--- config.mk ---
export PLATFORM = asap7
export DESIGN_NAME = layer_mac_scheduler_flat
export DESIGN_NICKNAME = d
export VERILOG_FILES = /design/src/rtl/layer_mac_scheduler_if.sv /design/src/rtl/layer_mac_scheduler.sv /design/src/flat_wrapper.sv
export SDC_FILE = /design/constraint.sdc
export NUM_CORES = 2
export LEC_CHECK = 0
export BUFFER_PORTS_ARGS = -buffer_cell BUFx2_ASAP7_75t_R
export CORE_MARGIN = 1
export CORE_UTILIZATION = 45
export CORNER = BC
export CTS_CLUSTER_SIZE = 8
export DETAILED_ROUTE_END_ITERATION = 8
export PLACE_DENSITY = 0.66
export SYNTH_ARGS = -nofsm -noshare
export SYNTH_HDL_FRONTEND = slang
export SYNTH_SLANG_ARGS = --single-unit
--- constraint.sdc ---
# times in ps, capacitances in fF
create_clock -name clk_i -period 2030 [get_ports clk_i]
set_input_delay 203 -clock clk_i [delete_from_list [all_inputs] [get_ports clk_i]]
set_output_delay 203 -clock clk_i [all_outputs]
set_load 10 [all_outputs]
--- src/rtl/layer_mac_scheduler_if.sv ---
// ----------------------------------------------------------------------------
// layer_mac_scheduler_if
//   Bundles the layer request, the weight/bias ROM read ports and the result
//   stream of layer_mac_scheduler.
//   slave  : the scheduler side (consumes start/in_vec/rdata, drives the rest)
//   master : the surrounding layer fabric (input buffer, ROMs, next layer)
// Signals
//   start      layer request, accepted only while the scheduler is idle
//   in_vec     IN_SIZE x 16-bit signed inputs, sampled on the accept cycle
//   w_addr     weight ROM address (n*IN_SIZE+i)
//   w_rdata    weight ROM data, one cycle after w_addr
//   b_addr     bias ROM address (current neuron)
//   b_rdata    bias ROM data, one cycle after b_addr
//   busy       layer in progress
//   out_valid  one-cycle strobe qualifying out_idx/out_data
//   out_idx    neuron index of out_data
//   out_data   saturated signed Q8 neuron result
//   done       one-cycle pulse after the last neuron's strobe
// ----------------------------------------------------------------------------
interface layer_mac_scheduler_if #(
    parameter int IN_SIZE     = 16,
    parameter int NUM_NEURONS = 10
);
    localparam int AW = $clog2(IN_SIZE * NUM_NEURONS);
    localparam int NW = (NUM_NEURONS > 1) ? $clog2(NUM_NEURONS) : 1;

    logic                      start;
    logic [IN_SIZE-1:0][15:0]  in_vec;
    logic [AW-1:0]             w_addr;
    logic signed [15:0]        w_rdata;
    logic [NW-1:0]             b_addr;
    logic signed [15:0]        b_rdata;
    logic                      busy;
    logic                      out_valid;
    logic [NW-1:0]             out_idx;
    logic signed [15:0]        out_data;
    logic                      done;

    modport slave (
        input  start, in_vec, w_rdata, b_rdata,
        output w_addr, b_addr, busy, out_valid, out_idx, out_data, done
    );

    modport master (
        output start, in_vec, w_rdata, b_rdata,
        input  w_addr, b_addr, busy, out_valid, out_idx, out_data, done
    );
endinterface

--- src/rtl/layer_mac_scheduler.sv ---
// ----------------------------------------------------------------------------
// layer_mac_scheduler
//   Time-multiplexes one 16x16 signed MAC over all neurons of a dense layer.
//   The input vector is latched when a layer is accepted; weights and biases
//   are streamed from external synchronous-read ROMs (one cycle read latency).
//   Each neuron produces one saturated Q8 result strobe; a done pulse follows
//   the last neuron. Cost per neuron is IN_SIZE+2 cycles.
// Ports
//   clk_i   rising-edge clock
//   rst_ni  asynchronous active-low reset (aborts any layer in flight)
//   bus     layer_mac_scheduler_if.slave (see interface header)
// Configuration
//   LAYER_RELU_EN  when defined, negative saturated results are forced to 0
//                  (hidden layers); when undefined the signed result passes
//                  unchanged (logit layer). Timing is identical either way.
// ----------------------------------------------------------------------------
module layer_mac_scheduler #(
    parameter int IN_SIZE     = 16,
    parameter int NUM_NEURONS = 10,
    parameter int SHIFT       = 8,
    parameter int ACC_W       = 32
) (
    input  logic                  clk_i,
    input  logic                  rst_ni,
    layer_mac_scheduler_if.slave  bus
);
    localparam int IW = $clog2(IN_SIZE);
    localparam int AW = $clog2(IN_SIZE * NUM_NEURONS);
    localparam int NW = (NUM_NEURONS > 1) ? $clog2(NUM_NEURONS) : 1;

    localparam logic signed [ACC_W:0] SAT_MAX = (ACC_W+1)'(32767);
    localparam logic signed [ACC_W:0] SAT_MIN = (ACC_W+1)'(-32768);

    typedef enum logic [2:0] {
        S_IDLE,
        S_MAC,
        S_DRAIN,
        S_OUT,
        S_DONE
    } state_t;

    state_t                   state_q;
    logic [NW-1:0]            n_q;
    logic [IW-1:0]            i_q;
    logic signed [ACC_W-1:0]  acc_q;
    logic [IN_SIZE-1:0][15:0] in_q;
    logic [AW-1:0]            w_addr_q;
    logic [NW-1:0]            b_addr_q;
    logic                     busy_q;
    logic                     out_valid_q;
    logic [NW-1:0]            out_idx_q;
    logic signed [15:0]       out_data_q;
    logic                     done_q;

    // Signed per-element view of the latched input vector.
    logic signed [15:0] in_s [IN_SIZE];

    generate
        for (genvar gi = 0; gi < IN_SIZE; gi++) begin : g_in_view
            assign in_s[gi] = in_q[gi];
        end
    endgenerate

    logic [IW-1:0]            op_idx;
    logic signed [15:0]       mul_a;
    logic signed [31:0]       prod;
    logic signed [ACC_W-1:0]  acc_d;
    logic signed [ACC_W-1:0]  acc_sh;
    logic signed [ACC_W:0]    sum_d;
    logic signed [15:0]       out_data_d;

    always_comb begin
        // w_rdata always belongs to the address issued one cycle earlier:
        // index i_q-1 while streaming, the final index i_q while draining.
        op_idx = (state_q == S_DRAIN) ? i_q : i_q - IW'(1);
        mul_a  = in_s[op_idx];
        prod   = 32'(mul_a) * 32'(bus.w_rdata);
        acc_d  = acc_q + ACC_W'(prod);

        // One extra bit so the rescaled sum plus bias cannot overflow
        // before the saturation compare.
        acc_sh = acc_q >>> SHIFT;
        sum_d  = (ACC_W+1)'(acc_sh) + (ACC_W+1)'(bus.b_rdata);

        if (sum_d > SAT_MAX) begin
            out_data_d = 16'sh7FFF;
        end else if (sum_d < SAT_MIN) begin
            out_data_d = 16'sh8000;
        end else begin
            out_data_d = sum_d[15:0];
        end
`ifdef LAYER_RELU_EN
        if (out_data_d[15]) begin
            out_data_d = '0;
        end
`endif
    end

    always_ff @(posedge clk_i or negedge rst_ni) begin
        if (!rst_ni) begin
            state_q     <= S_IDLE;
            n_q         <= '0;
            i_q         <= '0;
            acc_q       <= '0;
            in_q        <= '0;
            w_addr_q    <= '0;
            b_addr_q    <= '0;
            busy_q      <= 1'b0;
            out_valid_q <= 1'b0;
            out_idx_q   <= '0;
            out_data_q  <= '0;
            done_q      <= 1'b0;
        end else begin
            out_valid_q <= 1'b0;
            done_q      <= 1'b0;
            case (state_q)
                S_IDLE: begin
                    if (bus.start) begin
                        in_q     <= bus.in_vec;
                        n_q      <= '0;
                        i_q      <= '0;
                        acc_q    <= '0;
                        w_addr_q <= '0;
                        b_addr_q <= '0;
                        busy_q   <= 1'b1;
                        state_q  <= S_MAC;
                    end
                end
                S_MAC: begin
                    // No data is back yet on the first cycle of a neuron.
                    if (i_q != '0) begin
                        acc_q <= acc_d;
                    end
                    if (i_q == IW'(IN_SIZE - 1)) begin
                        state_q <= S_DRAIN;
                    end else begin
                        i_q      <= i_q + IW'(1);
                        w_addr_q <= w_addr_q + AW'(1);
                    end
                end
                S_DRAIN: begin
                    acc_q   <= acc_d;
                    state_q <= S_OUT;
                end
                S_OUT: begin
                    out_data_q  <= out_data_d;
                    out_idx_q   <= n_q;
                    out_valid_q <= 1'b1;
                    acc_q       <= '0;
                    i_q         <= '0;
                    if (n_q == NW'(NUM_NEURONS - 1)) begin
                        state_q <= S_DONE;
                    end else begin
                        // Weight rows are contiguous, so the next row starts
                        // right after the last address issued.
                        n_q      <= n_q + NW'(1);
                        b_addr_q <= b_addr_q + NW'(1);
                        w_addr_q <= w_addr_q + AW'(1);
                        state_q  <= S_MAC;
                    end
                end
                S_DONE: begin
                    done_q  <= 1'b1;
                    busy_q  <= 1'b0;
                    state_q <= S_IDLE;
                end
                default: begin
                    state_q <= S_IDLE;
                end
            endcase
        end
    end

    assign bus.w_addr    = w_addr_q;
    assign bus.b_addr    = b_addr_q;
    assign bus.busy      = busy_q;
    assign bus.out_valid = out_valid_q;
    assign bus.out_idx   = out_idx_q;
    assign bus.out_data  = out_data_q;
    assign bus.done      = done_q;
endmodule

--- src/flat_wrapper.sv ---
// flat-port wrapper written by rule: the top's interface ports become plain ports
module layer_mac_scheduler_flat 
#(
    parameter int IN_SIZE     = 16,
    parameter int NUM_NEURONS = 10,
    parameter int SHIFT       = 8,
    parameter int ACC_W       = 32
)
  (clk_i, rst_ni, bus_start, bus_in_vec, bus_w_rdata, bus_b_rdata, bus_w_addr, bus_b_addr, bus_busy, bus_out_valid, bus_out_idx, bus_out_data, bus_done);
  layer_mac_scheduler_if #(.IN_SIZE(IN_SIZE), .NUM_NEURONS(NUM_NEURONS)) bus_i ();
  input  logic clk_i;
  input  logic rst_ni;
  input wire logic [$bits(bus_i.start)-1:0] bus_start;
  input wire logic [$bits(bus_i.in_vec)-1:0] bus_in_vec;
  input wire logic [$bits(bus_i.w_rdata)-1:0] bus_w_rdata;
  input wire logic [$bits(bus_i.b_rdata)-1:0] bus_b_rdata;
  output wire logic [$bits(bus_i.w_addr)-1:0] bus_w_addr;
  output wire logic [$bits(bus_i.b_addr)-1:0] bus_b_addr;
  output wire logic [$bits(bus_i.busy)-1:0] bus_busy;
  output wire logic [$bits(bus_i.out_valid)-1:0] bus_out_valid;
  output wire logic [$bits(bus_i.out_idx)-1:0] bus_out_idx;
  output wire logic [$bits(bus_i.out_data)-1:0] bus_out_data;
  output wire logic [$bits(bus_i.done)-1:0] bus_done;
  assign bus_i.start = bus_start;
  assign bus_i.in_vec = bus_in_vec;
  assign bus_i.w_rdata = bus_w_rdata;
  assign bus_i.b_rdata = bus_b_rdata;
  assign bus_w_addr = bus_i.w_addr;
  assign bus_b_addr = bus_i.b_addr;
  assign bus_busy = bus_i.busy;
  assign bus_out_valid = bus_i.out_valid;
  assign bus_out_idx = bus_i.out_idx;
  assign bus_out_data = bus_i.out_data;
  assign bus_done = bus_i.done;
  layer_mac_scheduler #(.IN_SIZE(IN_SIZE), .NUM_NEURONS(NUM_NEURONS), .SHIFT(SHIFT), .ACC_W(ACC_W)) u_core (.clk_i(clk_i), .rst_ni(rst_ni), .bus(bus_i));
endmodule
==> results.ini <==
[grt]
grt_pass1_vias = 27864
grt_pass1_wl_um = 15670
grt_util_all_layers_pct = 11.37
overflow = 0
grt_max_degree = 133

[timing]
finalSetupTns_ps = 0
setup_viol = 0
rsz0062_at_grt = no
fmax_mhz = 924.4
fin_worst_skew_ps = 13.92
finalCritPeriodShare_pct = 53.29
slew_viol_final = 86
setup_ws_ps = 948.2
slew_headroom_pct = -14.11
period_needed_ps = 1082
tightestPinTransition_ps = 365.2
hold_violations = 0

[worst_setup_path]
cp-end-kind = flip-flop
required_ps = 2085
r2r_slack_ps = 948
start_kind = flip-flop
crit_arrival_ps = 1136
crit_fanout = 78
path_class = flip-flop to flip-flop

[synthesis]
synth.largest_area_cell = DFFASRHQNx1
synth_seq_area_share_pct = 29.41
synth_area_um2 = 430.4
ys_ff_latch = 334
netlist_instances = 3388
synth_cell_types = 49
avgSynthCellArea_um2 = 0.1270
synthArstFlopShare_pct = 100.0
synthTopCellsByArea = DFFASRHQNx1, FAx1, AO21x1
synthFlopType = DFFASRHQNx1
ys_warn_count = 1
synth.top_cell.area_share_pct = 29.41

[route]
dr.pass1.iters = 4
drtIter0Drc = 989
avgViaCountPerCell = 7.237
ant_nets = 0
drc = 0
routed_wirelength_um = 10240
wl_per_cell_um = 2.443
vias = 30330

[place]
portBuffers = 325
dp_hpwl_um = 7875
routabilityCongestion = 0.6110
post-place-ws_ps = 994.2

[clock_network]
cts.clk_slew.worst_paths_ps = 8
postCtsHoldBufs = 0
clk_latency_ps = 80
cts_setup_buffers = 0
ctsResizeCount = 0
numCtsBuffers = 47
cts_sinks = 334
htree_levels = 2
clk_path_buf_depth = 3
cts_root_buf = BUFx8
cts_tree = done

[final_layout]
fin_util_pct = 50.32
nets = 4468
diodes = 0
drive_above_1_share_pct = 30.14
syn_to_final_growth_pct = 11.15

[floorplan]
dieArea_mm2 = 0.001084
coreArea_um2 = 950.7
fp.dieH_um = 32.93
die_w_um = 32.93
ioPinCount = 326
rows = 114
start_util_pct = 45.28

[status]
violations = slew limit
status = finished, violations left

[run]
maxCapViolations = 0

[min_path]
hp-class = flip-flop to flip-flop

final cells by class:
type                       instances  area (um^2)
clock inverter                     2       0.6998
tie                              334        14.61
timing repair buffer             335        24.87
tap                              286        8.340
sequential                       334        126.6
inverter                         566        24.77
clock buffer                      49        14.84
multi-input combinational       2285        263.7
fill                            5104        472.3
critical path: stages, from the launching register on:
cell	delay, ps
DFFASRHQNx1	87
INVx1	67
AND2x2	31
XNOR2x2	43
BUFx3	34
AND2x2	45
OR3x1	20
OA211x2	26
OR3x1	25
NAND2x1	47
NAND2x1	21
FAx1	50
FAx1	59
NOR2x1	20
FAx1	33
INVx1	13
FAx1	30
INVx1	14
FAx1	99
OA211x2	60
AO21x1	20
INVx1	8
AND3x1	24
AOI21x1	18
OA211x2	30
OR5x1	36
NAND3x1	10
logic make-up after synthesis:
kind of cell / share of synthesized area [%]
buffers and inverters: 9.338
flip-flops: 29.41
AO/OA/AOI/OAI: 16.31
adder cells (fa/ha/maj): 14.70
other: 0.01016
XOR/XNOR: 7.354
AND/OR/NAND/NOR: 22.88
cell usage in the layout (no fill, tap or decap), types with 3 or more instances in the layout:
cell type,synthesis,routed
INVx1,565,565
AO32x1,11,11
OR2x2,39,39
XNOR2x2,127,127
AND2x2,338,337
OAI22x1,40,40
BUFx16f,0,43
MAJx2,56,56
AO221x1,16,16
BUFx6f,7,5
AOI211x1,4,4
NOR2x1,297,297
AND5x1,9,9
DFFASRHQNx1,334,334
OR5x1,10,10
OA22x2,15,15
XOR2x2,66,66
AO211x2,7,7
OAI21x1,27,27
OR4x1,25,25
OA21x2,45,45
BUFx3,7,6
BUFx2,186,324
AND4x1,17,17
AOI21x1,21,21
AOI22x1,7,7
NAND2x1,118,118
AND3x1,124,124
OA211x2,81,81
BUFx8,0,6
AO22x1,23,23
OA31x2,5,5
TIEHIx1,1,334
XNOR2x1,3,3
FAx1,274,274
AO21x1,344,344
NAND3x1,4,4
OR3x1,117,117
metrics by stage:
stage                     hold slack, ps  area, um^2  instances
after global routing               39.42       478.4       4191
after detailed placement           38.75       462.9       4140
after CTS                          38.93       478.4       4191
after global placement             38.42       462.9       4140
after floorplan                    37.23       445.0       3721
final                              38.62       478.4       4191
registers in the layout (all words and copies together) (netlist names):
signal / count
u_core.bus.out_valid: 1
u_core.state_q: 3
u_core.bus.b_addr: 4
u_core.bus.w_addr: 8
u_core.n_q: 4
u_core.i_q: 4
u_core.bus.out_idx: 4
u_core.acc_q: 32
u_core.bus.done: 1
u_core.in_q: 256
u_core.bus.out_data: 16
u_core.bus.busy: 1
routing by layer:
layer  wire length, um  track usage [%]  share of wire, %
M3                5003            22.98                49
M4                1201            3.095                12
M5                 253            1.905               2.5
M6                   1                0            0.0098
M7                   0                0                 0
M2                3778            27.68                37
cell usage after synthesis, drive strengths merged, types with 7 or more instances:
cell type	number
OR5	10
AOI21	21
AO22	23
AND5	9
OA22	15
NAND2	120
OAI22	40
AND2	339
OA21	45
OR2	39
OAI21	27
OA211	81
OR3	118
AO32	11
BUF	202
AOI22	7
AO221	16
AND4	17
XNOR2	130
AO211	7
AND3	125
DFFASRHQN	334
AO21	345
INV	566
OR4	25
FA	274
XOR2	67
NOR2	297
MAJ	56
worst paths after layout:
check / cells after the start / endpoint / start
setup / recovery: 26 / u_core.acc_q[30]$_DFFE_PN0P_ / u_core.state_q[1]$_DFFE_PN0P_
hold / removal: 1 / u_core.bus.out_data[1]$_DFFE_PN0P_ / u_core.bus.out_data[1]$_DFFE_PN0P_
setup reg to reg: 26 / u_core.acc_q[30]$_DFFE_PN0P_ / u_core.state_q[1]$_DFFE_PN0P_
hold reg to reg: 1 / u_core.bus.out_data[1]$_DFFE_PN0P_ / u_core.bus.out_data[1]$_DFFE_PN0P_
max in group asynchronous: 3 / u_core.in_q[116]$_DFFE_PN0P_ / rst_ni
min in group asynchronous: 1 / u_core.bus.out_data[15]$_DFFE_PN0P_ / rst_ni
Power is not shown: default switching activity piles up to over one toggle a cycle in this logic, so the estimate is an artifact.
